[config.mk]
export PLATFORM = ihp-sg13g2
export DESIGN_NAME = fifo_rd_arbiter_flat
export DESIGN_NICKNAME = d
export VERILOG_FILES = /design/src/rtl/fifo_rd_arbiter_pkg.sv /design/src/rtl/fifo_rd_arbiter_if.sv /design/src/rtl/fifo_rd_arbiter_rr_arbiter.sv /design/src/rtl/fifo_rd_arbiter.sv /design/src/flat_wrapper.sv
export SDC_FILE = /design/constraint.sdc
export NUM_CORES = 1
export LEC_CHECK = 0
export BUFFER_PORTS_ARGS = -buffer_cell sg13g2_buf_2
export CAP_MARGIN = 40
export CORE_ASPECT_RATIO = 1.4
export CORE_MARGIN = 17
export CORE_UTILIZATION = 53
export DETAILED_ROUTE_END_ITERATION = 8
export PLACE_DENSITY = 0.83
export SLEW_MARGIN = 20
export SYNTH_ARGS = -nofsm -noshare
export SYNTH_HDL_FRONTEND = slang
export SYNTH_HIERARCHICAL = 1
export SYNTH_SLANG_ARGS = --single-unit
[constraint.sdc]
create_clock -name rclk_i -period 1.6 [get_ports rclk_i]
set_input_delay 0.08 -clock rclk_i [delete_from_list [all_inputs] [get_ports rclk_i]]
set_output_delay 0.08 -clock rclk_i [all_outputs]
set_load 0.03 [all_outputs]
[src/rtl/fifo_rd_arbiter_pkg.sv]
// rtl/fifo_rd_arbiter_pkg.sv - shared types, widths and round-robin pick for the FIFO read arbiter
package fifo_rd_arb_pkg;

  typedef enum logic {
    IDLE  = 1'b0,
    BURST = 1'b1
  } state_t;

  localparam int MAX_REQ     = 16;
  localparam int NUM_REQ_DEF = 4;
  localparam int TIMEOUT_DEF = 16;
  localparam int PTRW        = $clog2(NUM_REQ_DEF);
  localparam int STALLW      = (TIMEOUT_DEF > 0) ? $clog2(TIMEOUT_DEF + 1) : 1;

  // One-hot grant for the first set bit of req searching upward from last+1 (mod n).
  function automatic logic [MAX_REQ-1:0] rr_pick(input logic [MAX_REQ-1:0] req,
                                                 input logic [3:0]         last,
                                                 input int                 n);
    logic [MAX_REQ-1:0] g;
    int                 idx;
    g = '0;
    for (int i = MAX_REQ; i >= 1; i--) begin
      idx = (int'(last) + i) % n;
      if (i <= n && req[idx[3:0]]) g = MAX_REQ'(1) << idx[3:0];
    end
    return g;
  endfunction

endpackage

[src/rtl/fifo_rd_arbiter_if.sv]
// rtl/fifo_rd_arbiter_if.sv - consumer and FIFO read-port signals of the read arbiter
interface fifo_rd_arbiter_if #(
  parameter int NUM_REQ = 4,
  parameter int DSIZE   = 8,
  parameter int LENW    = 4
);
  logic [NUM_REQ-1:0]      req_i;
  logic [NUM_REQ*LENW-1:0] len_i;
  logic                    fifo_empty_i;
  logic [DSIZE-1:0]        fifo_rdata_i;
  logic                    fifo_ren_o;
  logic [NUM_REQ-1:0]      gnt_o;
  logic [DSIZE-1:0]        rdata_o;
  logic [NUM_REQ-1:0]      rvalid_o;
  logic [NUM_REQ-1:0]      done_o;
  logic                    abort_o;

  modport slave (
    input  req_i, len_i, fifo_empty_i, fifo_rdata_i,
    output fifo_ren_o, gnt_o, rdata_o, rvalid_o, done_o, abort_o
  );

  modport master (
    output req_i, len_i, fifo_empty_i, fifo_rdata_i,
    input  fifo_ren_o, gnt_o, rdata_o, rvalid_o, done_o, abort_o
  );
endinterface

[src/rtl/fifo_rd_arbiter_rr_arbiter.sv]
// rtl/fifo_rd_arbiter_rr_arbiter.sv - combinational round-robin picker with registered last pointer
module rr_arbiter
  import fifo_rd_arb_pkg::*;
#(
  parameter int NUM_REQ = NUM_REQ_DEF,
  parameter int PW      = PTRW
) (
  input  logic               clk,
  input  logic               rst_n,
  input  logic [NUM_REQ-1:0] req,
  input  logic               en,
  output logic [NUM_REQ-1:0] gnt,
  output logic [PW-1:0]      idx
);

  logic [PW-1:0]      last;
  logic [MAX_REQ-1:0] pick;

  assign pick = rr_pick(MAX_REQ'(req), 4'(last), NUM_REQ);
  assign gnt  = pick[NUM_REQ-1:0];

  always_comb begin
    idx = '0;
    for (int i = 0; i < MAX_REQ; i++) begin
      if (pick[i]) idx = PW'(i);
    end
  end

  // Reset to the top index so consumer 0 wins the first arbitration.
  always_ff @(posedge clk or negedge rst_n) begin
    if (!rst_n) last <= PW'(NUM_REQ - 1);
    else if (en) last <= idx;
  end

endmodule

[src/rtl/fifo_rd_arbiter.sv]
// rtl/fifo_rd_arbiter.sv - round-robin burst arbiter for the async FIFO read port with empty-timeout abort
module fifo_rd_arbiter
  import fifo_rd_arb_pkg::*;
#(
  parameter int NUM_REQ = NUM_REQ_DEF,
  parameter int DSIZE   = 8,
  parameter int LENW    = 4,
  parameter int TIMEOUT = TIMEOUT_DEF
) (
  input  logic                rclk_i,
  input  logic                rrst_n_i,
  fifo_rd_arbiter_if.slave    bus
);

  localparam int PW = (NUM_REQ > 1) ? $clog2(NUM_REQ) : 1;
  localparam int SW = (TIMEOUT > 0) ? $clog2(TIMEOUT + 1) : 1;
  localparam logic [SW-1:0] STALL_MAX  = SW'(TIMEOUT);
  localparam logic [SW-1:0] STALL_LAST = SW'(TIMEOUT - 1);

  state_t             state, state_nx;
  logic [LENW-1:0]    cnt, cnt_nx;
  logic [SW-1:0]      stall, stall_nx;
  logic [NUM_REQ-1:0] gnt, gnt_nx;
  logic [NUM_REQ-1:0] rvalid, rvalid_nx;
  logic [NUM_REQ-1:0] done, done_nx;
  logic               abort, abort_nx;
  logic [DSIZE-1:0]   rdata, rdata_nx;
  logic               ren;
  logic               arb_en;
  logic [NUM_REQ-1:0] arb_gnt;
  logic [PW-1:0]      arb_idx;

  rr_arbiter #(
    .NUM_REQ (NUM_REQ),
    .PW      (PW)
  ) u_rr (
    .clk   (rclk_i),
    .rst_n (rrst_n_i),
    .req   (bus.req_i),
    .en    (arb_en),
    .gnt   (arb_gnt),
    .idx   (arb_idx)
  );

  always_ff @(posedge rclk_i or negedge rrst_n_i) begin
    if (!rrst_n_i) begin
      state  <= IDLE;
      cnt    <= '0;
      stall  <= '0;
      gnt    <= '0;
      rvalid <= '0;
      done   <= '0;
      abort  <= 1'b0;
      rdata  <= '0;
    end else begin
      state  <= state_nx;
      cnt    <= cnt_nx;
      stall  <= stall_nx;
      gnt    <= gnt_nx;
      rvalid <= rvalid_nx;
      done   <= done_nx;
      abort  <= abort_nx;
      rdata  <= rdata_nx;
    end
  end

  always_comb begin
    state_nx  = state;
    cnt_nx    = cnt;
    stall_nx  = stall;
    gnt_nx    = gnt;
    rdata_nx  = rdata;
    rvalid_nx = '0;
    done_nx   = '0;
    abort_nx  = 1'b0;
    ren       = 1'b0;
    arb_en    = 1'b0;
    case (state)
      IDLE: begin
        if (|bus.req_i) begin
          arb_en   = 1'b1;
          gnt_nx   = arb_gnt;
          cnt_nx   = bus.len_i[int'(arb_idx)*LENW +: LENW];
          stall_nx = '0;
          state_nx = BURST;
        end
      end
      BURST: begin
        ren = (cnt != '0) && !bus.fifo_empty_i;
        if (cnt == '0) begin
          state_nx = IDLE;
          gnt_nx   = '0;
          done_nx  = gnt;
        end else if (ren) begin
          cnt_nx    = cnt - LENW'(1);
          stall_nx  = '0;
          rdata_nx  = bus.fifo_rdata_i;
          rvalid_nx = gnt;
          if (cnt == LENW'(1)) begin
            state_nx = IDLE;
            gnt_nx   = '0;
            done_nx  = gnt;
          end
        end else begin
          // Only an empty FIFO can hold off a non-zero burst, so this is a stall cycle.
          if (stall != STALL_MAX) stall_nx = stall + SW'(1);
          if (TIMEOUT != 0 && stall == STALL_LAST) begin
            state_nx = IDLE;
            gnt_nx   = '0;
            done_nx  = gnt;
            abort_nx = 1'b1;
          end
        end
      end
      default: state_nx = IDLE;
    endcase
  end

  assign bus.fifo_ren_o = ren;
  assign bus.gnt_o      = gnt;
  assign bus.rvalid_o   = rvalid;
  assign bus.done_o     = done;
  assign bus.abort_o    = abort;
  assign bus.rdata_o    = rdata;

endmodule
[src/flat_wrapper.sv]
// flat-port wrapper written by rule: the top's interface ports become plain ports
module fifo_rd_arbiter_flat import fifo_rd_arb_pkg::*;
#(
  parameter int NUM_REQ = NUM_REQ_DEF,
  parameter int DSIZE   = 8,
  parameter int LENW    = 4,
  parameter int TIMEOUT = TIMEOUT_DEF
)
  (rclk_i, rrst_n_i, bus_req_i, bus_len_i, bus_fifo_empty_i, bus_fifo_rdata_i, bus_fifo_ren_o, bus_gnt_o, bus_rdata_o, bus_rvalid_o, bus_done_o, bus_abort_o);
  fifo_rd_arbiter_if #(.NUM_REQ(NUM_REQ), .DSIZE(DSIZE), .LENW(LENW)) bus_i ();
  input  logic rclk_i;
  input  logic rrst_n_i;
  input wire logic [$bits(bus_i.req_i)-1:0] bus_req_i;
  input wire logic [$bits(bus_i.len_i)-1:0] bus_len_i;
  input wire logic [$bits(bus_i.fifo_empty_i)-1:0] bus_fifo_empty_i;
  input wire logic [$bits(bus_i.fifo_rdata_i)-1:0] bus_fifo_rdata_i;
  output wire logic [$bits(bus_i.fifo_ren_o)-1:0] bus_fifo_ren_o;
  output wire logic [$bits(bus_i.gnt_o)-1:0] bus_gnt_o;
  output wire logic [$bits(bus_i.rdata_o)-1:0] bus_rdata_o;
  output wire logic [$bits(bus_i.rvalid_o)-1:0] bus_rvalid_o;
  output wire logic [$bits(bus_i.done_o)-1:0] bus_done_o;
  output wire logic [$bits(bus_i.abort_o)-1:0] bus_abort_o;
  assign bus_i.req_i = bus_req_i;
  assign bus_i.len_i = bus_len_i;
  assign bus_i.fifo_empty_i = bus_fifo_empty_i;
  assign bus_i.fifo_rdata_i = bus_fifo_rdata_i;
  assign bus_fifo_ren_o = bus_i.fifo_ren_o;
  assign bus_gnt_o = bus_i.gnt_o;
  assign bus_rdata_o = bus_i.rdata_o;
  assign bus_rvalid_o = bus_i.rvalid_o;
  assign bus_done_o = bus_i.done_o;
  assign bus_abort_o = bus_i.abort_o;
  fifo_rd_arbiter #(.NUM_REQ(NUM_REQ), .DSIZE(DSIZE), .LENW(LENW), .TIMEOUT(TIMEOUT)) u_core (.rclk_i(rclk_i), .rrst_n_i(rrst_n_i), .bus(bus_i));
endmodule
==> results of run 1 <==
## worst max-delay path by stage
stage | from | to | cells after the start
global placement | u_core/u_rr/last[0] | u_core/cnt[1] | 7
CTS | u_core/cnt[0] | bus_fifo_ren_o | 4
finish | u_core/cnt[0] | bus_fifo_ren_o | 4
floorplan | u_core/u_rr/last[0] | u_core/cnt[1] | 7
global route | u_core/cnt[0] | bus_fifo_ren_o | 4
detailed placement | u_core/u_rr/last[0] | u_core/cnt[1] | 7
## power by group
part           internal, mW  switching [mW]  total, mW
combinational         0.458           0.572       1.03
clock                 0.219           0.193      0.412
sequential             1.50           0.156       1.66
total                  2.18           0.921       3.10
## Yosys cell counts, drive strengths merged
library cell and n:
a22oi 5, a21o 2, nor2b 3, nand2b 2, nor3 8, and3 2, nand4 4, and2 9
dfrbpq 33, nand3 2, nor4 4, a21oi 10, or4 2, a221oi 3, nand2 16, inv 14
nor2 14, mux4 3, o21ai 21, and4 2, or2 1, mux2 14, buf 10, or3 1
## cells in the final DEF (no fill, tap or decap), types with 2 or more instances in the layout
cell type  instances
buf_2             52
dfrbpq_1          33
o21ai_1           21
inv_1             19
nand2_1           14
buf_1             13
nor2_1            13
mux2_1            11
a21oi_1           10
buf_4              9
and2_1             9
nor3_1             8
a22oi_1            5
nand4_1            4
nor2b_1            3
nor4_1             3
mux4_1             3
a221oi_1           3
mux2_2             3
or4_1              2
nand3_1            2
a21o_1             2
nand2b_1           2
and3_1             2
nand2_2            2
inv_4              2
## logic make-up after synthesis
| logic type | Yosys count | share of synthesized area (%) |
|---|---|---|
| AO/OA/AOI/OAI | 41 | 12.3 |
| AND/OR/NAND/NOR | 70 | 19.8 |
| buffers and inverters | 24 | 7.34 |
| flip-flops | 33 | 49.2 |
| multiplexers | 17 | 11.4 |
## state kept, by name, summed over array words and instances (netlist names)
register,count
u_core/bus.rdata_o,8
u_core/stall,5
u_core/bus.done_o,4
u_core/bus.gnt_o,4
u_core/bus.rvalid_o,4
u_core/cnt,4
u_core/u_rr/last,2
u_core/bus.abort_o,1
u_core/state,1
## area by class of cell
cell class              instances  area [sq um]  share of cell area, %
flip-flops and latches         33          1620                   41.8
multi-input cells             128          1430                   37.0
repair buffers                 65           566                   14.6
clock buffers                   9           131                   3.38
inverters                      14          87.1                   2.25
clock inverters                 7          38.1                  0.985
## worst max-delay path, stage by stage (launching register included)
cell and delay, ns:
dfrbpq_1 0.24, or4_1 0.31, and2_1 0.18, buf_1 0.17, buf_2 0.15
## routing by layer
| layer | vias to the layer above | GRT usage [%] |
|---|---|---|
| Metal3 | 56 | 9.47 |
| Metal4 | 0 | 0.151 |
| Metal2 | 654 | 18.6 |
| Metal1 | 821 | - |
| Metal5 | - | 0 |
## metrics by stage
step	area [sq um]	power, mW	setup slack, ns	util, %	cells
2_1_floorplan	3290	2.47	0.442	-	185
3_3_place_gp	3700	2.67	0.360	61.6	240
3_5_place_dp	3700	2.70	0.331	61.6	240
4_1_cts	3870	3.12	0.241	64.4	256
5_1_grt	3870	3.27	0.147	64.4	256
6_report	3870	3.10	0.253	64.4	256
==> metrics.md, run 1 <==
| Metric | Value |
|---|---|
| R2R Setup Slk | `0.31 ns` |
| ANT nets after route | `0` |
| Largest cells by area after synthesis | `dfrbpq_1 (49%), mux2_1 (6.1%), o21ai_1 (5.8%)` |
| Global-route wire length before repair | `9410 microns` |
| Power per cell area | `801 nW/um^2` |
| VDD IR max | `6690 uV` |
| Residual DRC | `0` |
| R2r endpoint | `u_core/cnt[1]` |
| Setup violators final | `0` |
| Leakage | `155 nW` |
| Crit Path Class | `reg2out` |
| FP Rows | `24` |
| CTS clk-pin slew, worst paths | `0.04 ns` |
| Final setup TNS | `0 ns` |
| Syn Area/Cell | `17.8 sq um` |
| Vias in the first global route | `1484` |
| Share of cells above drive strength 1 | `27.7%` |
| Syn-to-layout area delta | `17.7%` |
| Max-cap viol count | `0` |
| Clock Path Buffers | `2` |
| Relative slew slack | `85.9%` |
| Post-DP HPWL | `4670 microns` |
| # fillers | `319` |
| Initial antenna violation count | `0` |
| CTS buffer count | `9` |
| Post-CTS Setup Repair Bufs | `0` |
| H-Tree Depth | `3` |
| Final net count | `282` |
| Worst Hold Depth | `2` |
| Latest clock arrival within the worst-skew pair | `0.21 ns` |
| Seq cells post-synth | `33` |
| Clk root buf | `buf_4` |
| Chip width | `101 microns` |
| Gr usage total | `6.81%` |
| DR top layer | `Metal4` |
| Metal2 WL | `3280 microns` |
| Routed WL | `5970 microns` |
| Unrepaired setup endpoints after global routing | `no` |
| WL per Instance | `23.3 microns` |
| Worst-path maximum fanout | `8` |
| Tap Count | `0` |
| Fmax | `742 MHz` |
| GPL Wtd Cong | `0.553` |
| Core area | `6010 sq um` |
| Max-slew violation count | `0` |
| Hold Path End | `u_core/bus.rdata_o[2]` |
| Library cells used by synthesis | `34` |
| Synth Warn # | `5` |
| CTS Hold Bufs | `0` |
| Net Count, Synth | `216` |
| FF-to-FF Start | `u_core/u_rr/last[0]` |
| Crit start category | `register` |
| Yosys top cell area share | `49.2%` |
| CTS Sinks | `33` |
| DR iter-0 viols | `117` |
| Min-delay src | `bus_fifo_rdata_i[2]` |
| IO buf count | `52` |
| Cell accounting for the most synthesized area | `dfrbpq_1` |
| Metal3 wire len | `2420 microns` |
| Hold WS | `0.0557 ns` |
| Drt first pass iters | `4` |
| CTS tree | `done` |
| DR WL Metal4 | `273 microns` |
| Initial core utilization | `54.7%` |
| Final worst-path cycle share | `84.2%` |
| Final Hold Vio Count | `0` |
| Max-fanout violation count | `0` |
| Via count | `1531` |
| Req. time, crit path | `1.52 ns` |
| Hold Path Class | `in2reg` |
| Cell Area, Synth | `3290 sq um` |
| Clk_skew | `0.00478 ns` |
| Final min period | `1.35 ns` |
| PostCTS Resize Cnt | `0` |
| Die area | `12800 sq um` |
| Outcome | `completed` |
| Seq/Total Area, Yosys | `49.2%` |
| Mapped Cells | `185` |
| Mean number of vias per cell | `5.98` |
| Worst R2R Path Depth | `7` |
| Num ports | `53` |
| Worst path arrival time | `1.27 ns` |
| Largest net degree at the start of global routing | `9` |
| Total gr overflow | `0` |
| Antenna Cells | `0` |
| Crit end category | `output pin` |
| Die height | `127 microns` |
| Tightest Pin Transition | `0.354 ns` |
No activity file was read; power rests on OpenSTA's default activity.
==> run 2, diff against run 1 <==
CORE_UTILIZATION = 48   (was 53)
PLACE_DENSITY = 0.79   (was 0.83)
clock period = 1.2 ns   (was 1.6 ns; I/O delays follow)
==> run 2 against run 1 <==
Effect of this change: clock skew decreased by 0.0011 ns; core utilization is 3.2 points lower; power increased by 39%; critical path depth rose by 3; largest cell class unchanged.
==> metrics.md, run 2 (synthesis results as in run 1) <==
| Metric | Value |
|---|---|
| Vias in the first global route | `1567 (+5.6%)` |
| Unrepaired setup endpoints after global routing | `yes` |
| CTS clk-pin slew, worst paths | `0.04 ns (about the same)` |
| Metal2 WL | `3440 microns (+4.7%)` |
| Initial antenna violation count | `0 (unchanged)` |
| Part of the power in registers | `51.4% (-2.1 points)` |
| Final setup TNS | `0 ns (unchanged)` |
| Crit end category | `register` |
| Largest net degree at the start of global routing | `9 (unchanged)` |
| Setup violators final | `0 (unchanged)` |
| Most common cell after layout, fill and taps aside | `buf_2` |
| GPL Wtd Cong | `0.554 (+0.13%)` |
| CTS Hold Bufs | `0 (unchanged)` |
| Mean number of vias per cell | `5.95 (-0.53%)` |
| Gr usage total | `6.84% (+0.036 points)` |
| Clk root buf | `buf_4` |
| Final non-filler cell total | `273 (+6.6%)` |
| Drt first pass iters | `4 (unchanged)` |
| Leakage | `182 nW (+17%)` |
| Hold Path End | `u_core/bus.rdata_o[2]` |
| Register area | `1620 sq um (+0.34%)` |
| Hold Path Class | `in2reg` |
| Die area | `13700 sq um (+7.2%)` |
| Worst Hold Depth | `2 (unchanged)` |
| Fmax | `868 MHz` |
| Share of cells above drive strength 1 | `29.3% (+1.6 points)` |
| Switching part of the total | `30.1% (+0.38 points)` |
| Tap Count | `0 (unchanged)` |
| Max-slew violation count | `0 (unchanged)` |
| Post-DP HPWL | `5040 microns (+8.0%)` |
| Worst path arrival time | `1.26 ns (about the same)` |
| Num ports | `53 (unchanged)` |
| Residual DRC | `0 (unchanged)` |
| Global-route wire length before repair | `10100 microns (+7.0%)` |
| Metal3 wire len | `2500 microns (+3.3%)` |
| Clock Path Buffers | `2 (unchanged)` |
| DR iter-0 viols | `103 (-12%)` |
| R2R Setup Slk | `0.05 ns (-0.26 ns)` |
| # fillers | `358 (+12%)` |
| Outcome | `completed` |
| Via count | `1624 (+6.1%)` |
| Number of flip-flops in the largest register | `8 (unchanged)` |
| Die height | `132 microns (+3.7%)` |
| Post-route total power | `4.29 mW (+39%)` |
| Final worst-path cycle share | `96.0%` |
| Final min period | `1.15 ns` |
| Setup ws final | `0.0484 ns (-0.204 ns)` |
| Clk_skew | `0.00373 ns (-0.00105 ns)` |
| Power share of the clock group | `13.0% (-0.3 points)` |
| Relative slew slack | `85.0% (-0.92 points)` |
| Initial core utilization | `50.0% (-4.7 points)` |
| Crit Path Class | `reg2reg` |
| CTS Sinks | `33 (unchanged)` |
| Final Hold Vio Count | `0 (unchanged)` |
| Total gr overflow | `0 (unchanged)` |
| DR top layer | `Metal4` |
| IO buf count | `52 (unchanged)` |
| Power per cell area | `1070 nW/um^2 (+33%)` |
| Commonest cells after routing, fill and taps aside | `buf_2 (54), dfrbpq_1 (30), buf_1 (26), o21ai_1 (21), inv_1 (18)` |
| Routed WL | `6390 microns (+6.9%)` |
| ANT nets after route | `0 (unchanged)` |
| FP Rows | `25 (+4.2%)` |
| Worst R2R Path Depth | `7 (unchanged)` |
| Max-cap viol count | `0 (unchanged)` |
| Post-Place Worst Slack | `0.00738 ns (-0.324 ns)` |
| WL per Instance | `23.4 microns (+0.27%)` |
| Latest clock arrival within the worst-skew pair | `0.22 ns (about the same)` |
| CTS tree | `done` |
| VDD IR max | `5650 uV (-16%)` |
| H-Tree Depth | `3 (unchanged)` |
| Multi-input gate area | `1430 sq um (+0.25%)` |
| Net Switching | `1.29 mW (+40%)` |
| Placed cell count | `251 (+4.6%)` |
| Req. time, crit path | `1.30 ns (-0.22 ns)` |
| Min-delay src | `bus_fifo_rdata_i[2]` |
| Chip width | `104 microns (+3.4%)` |
| DR WL Metal4 | `453 microns (+66%)` |
| Tightest Pin Transition | `0.377 ns (+0.0230 ns)` |
| Antenna Cells | `0 (unchanged)` |
| Core area | `6580 sq um (+9.5%)` |
| Crit start category | `register` |
| Combinational power share | `35.6% (+2.4 points)` |
| FF-to-FF Start | `u_core/u_rr/last[0]` |
| Worst-path maximum fanout | `5 (-3)` |
| Internal Pwr Total | `3.00 mW (+38%)` |
| CTS buffer count | `9 (unchanged)` |
| Final net count | `299 (+6.0%)` |
| Syn-to-layout area delta | `22.3%` |
| Max-fanout violation count | `0 (unchanged)` |
| R2r endpoint | `u_core/cnt[2]` |
-- run 2: worst max-delay path by stage --
stage,startpoint,end,cells after the start
6_report,u_core/u_rr/last[0],u_core/cnt[2],7
5_1_grt,u_core/u_rr/last[0],u_core/cnt[2],7
4_1_cts,u_core/u_rr/last[0],u_core/cnt[2],7
3_5_place_dp,u_core/u_rr/last[0],u_core/cnt[2],7
3_3_place_gp,u_core/u_rr/last[0],u_core/cnt[2],7
2_1_floorplan,u_core/u_rr/last[0],u_core/cnt[1],7
-- run 2: per-stage QoR --
stage,area [sq um],util (%),hold WS [ns]
after global placement,3790,57.6,0.250
final,4020,61.1,0.0295
after global routing,4020,61.1,0.00671
after CTS,3960,60.2,0.0155
after floorplan,3290,-,0.157
after detailed placement,3790,57.6,0.249
-- run 2: final cells by class --
class / instances / share of cell area [%]
multi-input combinational: 128 / 35.6
inverter: 14 / 2.21
clock inverter: 7 / 0.948
clock buffer: 9 / 3.25
timing repair buffer: 82 / 17.6
sequential: 33 / 40.3
-- run 2: power by group through the flow --
stage | clock network (mW) | registers, mW | logic, mW
finish | 0.560 | 2.21 | 1.53
CTS | 0.578 | 2.20 | 1.48
global placement | 0 | 2.20 | 1.44
floorplan | 0 | 2.37 | 0.923
detailed placement | 0 | 2.22 | 1.47
global route | 0.626 | 2.25 | 1.67
-- run 2: per-layer routing --
layer,track usage [%],vias to the layer above
Metal5,0,-
Metal4,0,0
Metal3,9.24,62
Metal2,19.4,702
Metal1,-,860
-- run 2: critical path: stages (launching register included) --
cell,delay (ns)
dfrbpq_2,0.20
nand2_2,0.05
o21ai_1,0.05
a221oi_1,0.22
inv_2,0.12
mux4_1,0.22
nand2b_1,0.07
and3_1,0.12
-- run 2: repair_timing --
item,4_1_cts,5_1_grt
pin swaps,0,1
gates resized for setup,1,4
setup buffers,0,6
endpoints found under the setup margin,1,5
==> run 3, diff against run 2 <==
CORE_MARGIN = unset   (was 17)
==> run 3 against run 2 <==
Effect of this change: largest cell class unchanged; power down 1.7%; highest routed layer unchanged; combinational power shrank 4%; global-route usage decreased by 0.26 points.
==> metrics.md, run 3 (synthesis results as in run 1) <==
| Metric | Value |
|---|---|
| Outcome | `completed` |
| Post-route total power | `4.22 mW (-1.7%)` |
| Syn-to-layout area delta | `21.1%` |
| Crit start category | `register` |
| CP cell instances | `nand2_2, o21ai_1, a221oi_1, inv_2, mux4_1, nand2b_1, and3_1` |
| WL per Instance | `23.7 microns (+1.2%)` |
| Family with the most delay on the worst path | `compound AO/OA/AOI/OAI gates` |
| Initial core utilization | `50.0% (unchanged)` |
| Share of cells above drive strength 1 | `28.6% (-0.68 points)` |
| DR iter-0 viols | `100 (-2.9%)` |
| Min-delay src | `bus_fifo_rdata_i[6]` |
| # fillers | `360 (+0.56%)` |
| Final non-filler cell total | `269 (-1.5%)` |
| Routed WL | `6370 microns (-0.23%)` |
| Most common cell after layout, fill and taps aside | `buf_2` |
| Final Hold Vio Count | `0 (unchanged)` |
| Placed cell count | `250 (-0.40%)` |
| Die height | `133 microns (+0.76%)` |
| Num ports | `53 (unchanged)` |
| ANT nets after route | `0 (unchanged)` |
| CTS clk-pin slew, worst paths | `0.04 ns (about the same)` |
| Initial antenna violation count | `0 (unchanged)` |
| Setup violators final | `0 (unchanged)` |
| Clk root buf | `buf_4` |
| Multi-input gate area | `1430 sq um (unchanged)` |
| Clock Path Buffers | `2 (unchanged)` |
| FF-to-FF Start | `u_core/u_rr/last[0]` |
| Chip width | `105 microns (+0.96%)` |
| Vias in the first global route | `1577 (+0.64%)` |
| Leakage | `182 nW (+0.43%)` |
| Total gr overflow | `0 (unchanged)` |
| Post-DP HPWL | `5170 microns (+2.5%)` |
| Post-Place Worst Slack | `0.00393 ns (-0.00345 ns)` |
| Commonest cells after routing, fill and taps aside | `buf_2 (54), dfrbpq_1 (32), buf_1 (23), o21ai_1 (21), inv_1 (18)` |
| Worst path arrival time | `1.27 ns (about the same)` |
| Antenna Cells | `0 (unchanged)` |
| Die area | `13900 sq um (+1.7%)` |
| IO buf count | `52 (unchanged)` |
| Core area | `6580 sq um (unchanged)` |
| Largest net degree at the start of global routing | `9 (unchanged)` |
| CP max stage delay | `0.22 ns (about the same)` |
| Worst path bufs/invs | `1 (unchanged)` |
| Worst-path maximum fanout | `5 (unchanged)` |
| Max-cap viol count | `0 (unchanged)` |
| Final min period | `1.17 ns (+0.0177 ns)` |
| GPL Wtd Cong | `0.535 (-3.3%)` |
| Clk_skew | `0.00578 ns (+0.00206 ns)` |
| Via count | `1594 (-1.8%)` |
| Register area | `1620 sq um (-0.22%)` |
| Slowest-stage cell, CP | `a221oi_1` |
| Latest clock arrival within the worst-skew pair | `0.21 ns (about the same)` |
| Unrepaired setup endpoints after global routing | `yes` |
| Residual DRC | `0 (unchanged)` |
| Hold Path Class | `in2reg` |
| Relative slew slack | `86.6% (+1.6 points)` |
| Req. time, crit path | `1.30 ns (about the same)` |
| CTS tree | `done` |
| H-Tree Depth | `3 (unchanged)` |
| Crit Path Class | `reg2reg` |
| Tightest Pin Transition | `0.337 ns (-0.0403 ns)` |
| Power per cell area | `1060 nW/um^2 (-0.70%)` |
| FP Rows | `25 (unchanged)` |
| Layout Utilization | `60.5% (-0.61 points)` |
| Max-slew violation count | `0 (unchanged)` |
| Mean number of vias per cell | `5.93 (-0.39%)` |
| Final net count | `295 (-1.3%)` |
| Final worst-path cycle share | `97.4% (+1.5 points)` |
| Crit end category | `register` |
| Final setup TNS | `0 ns (unchanged)` |
| CTS buffer count | `9 (unchanged)` |
| Worst setup startpoint | `u_core/u_rr/last[0]` |
| Gr usage total | `6.58% (-0.26 points)` |
| CTS Sinks | `33 (unchanged)` |
| Drt first pass iters | `4 (unchanged)` |
| VDD IR max | `13300 uV (+140%)` |
| Setup ws final | `0.0306 ns (-0.0177 ns)` |
| R2R Setup Slk | `0.03 ns (-0.02 ns)` |
| Tap Count | `0 (unchanged)` |
| Number of flip-flops in the largest register | `8 (unchanged)` |
| Fmax | `855 MHz (-1.5%)` |
| Max-fanout violation count | `0 (unchanged)` |
| Global-route wire length before repair | `10000 microns (-0.50%)` |
## run 3: cell count changes in the layout (fill, tap and decap cells not counted)
cell,change
buf_1,-3
dfrbpq_1,+2
dfrbpq_2,-2
buf_4,-1
## run 3: timing repair
item | in CTS | in global routing
cloned | 0 | 0
pin swaps | 0 | 2
hold buffers | 0 | 0
endpoints found under the setup margin | 1 | 5
setup buffers | 0 | 3
gates resized for setup | 1 | 4
## run 3: worst paths after layout
check,to,cells past startpoint
worst min register to register,u_core/bus.rvalid_o[1],1
max in group asynchronous,u_core/bus.rvalid_o[3],2
min in group asynchronous,u_core/stall[2],1
worst max-delay path,u_core/cnt[2],7
worst min-delay path,u_core/bus.rdata_o[6],2
worst max register to register,u_core/cnt[2],7
## run 3: area by class of cell
cell class              instances  area share, %
flip-flops and latches         33           40.7
multi-input cells             128           36.0
repair buffers                 78           16.9
clock buffers                   9           3.28
inverters                      14           2.23
clock inverters                 7          0.957
## run 3: power by group
group | total, mW | switching [mW] | internal [mW]
clock network | 0.547 | 0.255 | 0.292
logic | 1.47 | 0.804 | 0.665
registers | 2.20 | 0.199 | 2.00
total | 4.22 | 1.26 | 2.96
## run 3: per-layer routing
metal / track usage, % / wire length [microns] / vias to the layer above
Metal4: 0.138 / 492 / 0
Metal2: 18.3 / 3410 / 659
Metal1: - / - / 852
Metal3: 8.98 / 2470 / 83
Metal5: 0 / 0 / -
## run 3: through the flow
| step | instance area (sq um) | hold slack (ns) |
|---|---|---|
| finish | 3980 | 0.0369 |
| global route | 3980 | 0.0154 |
| CTS | 3950 | 0.0280 |
| detailed placement | 3780 | 0.251 |
| floorplan | 3290 | 0.157 |
| global placement | 3780 | 0.250 |
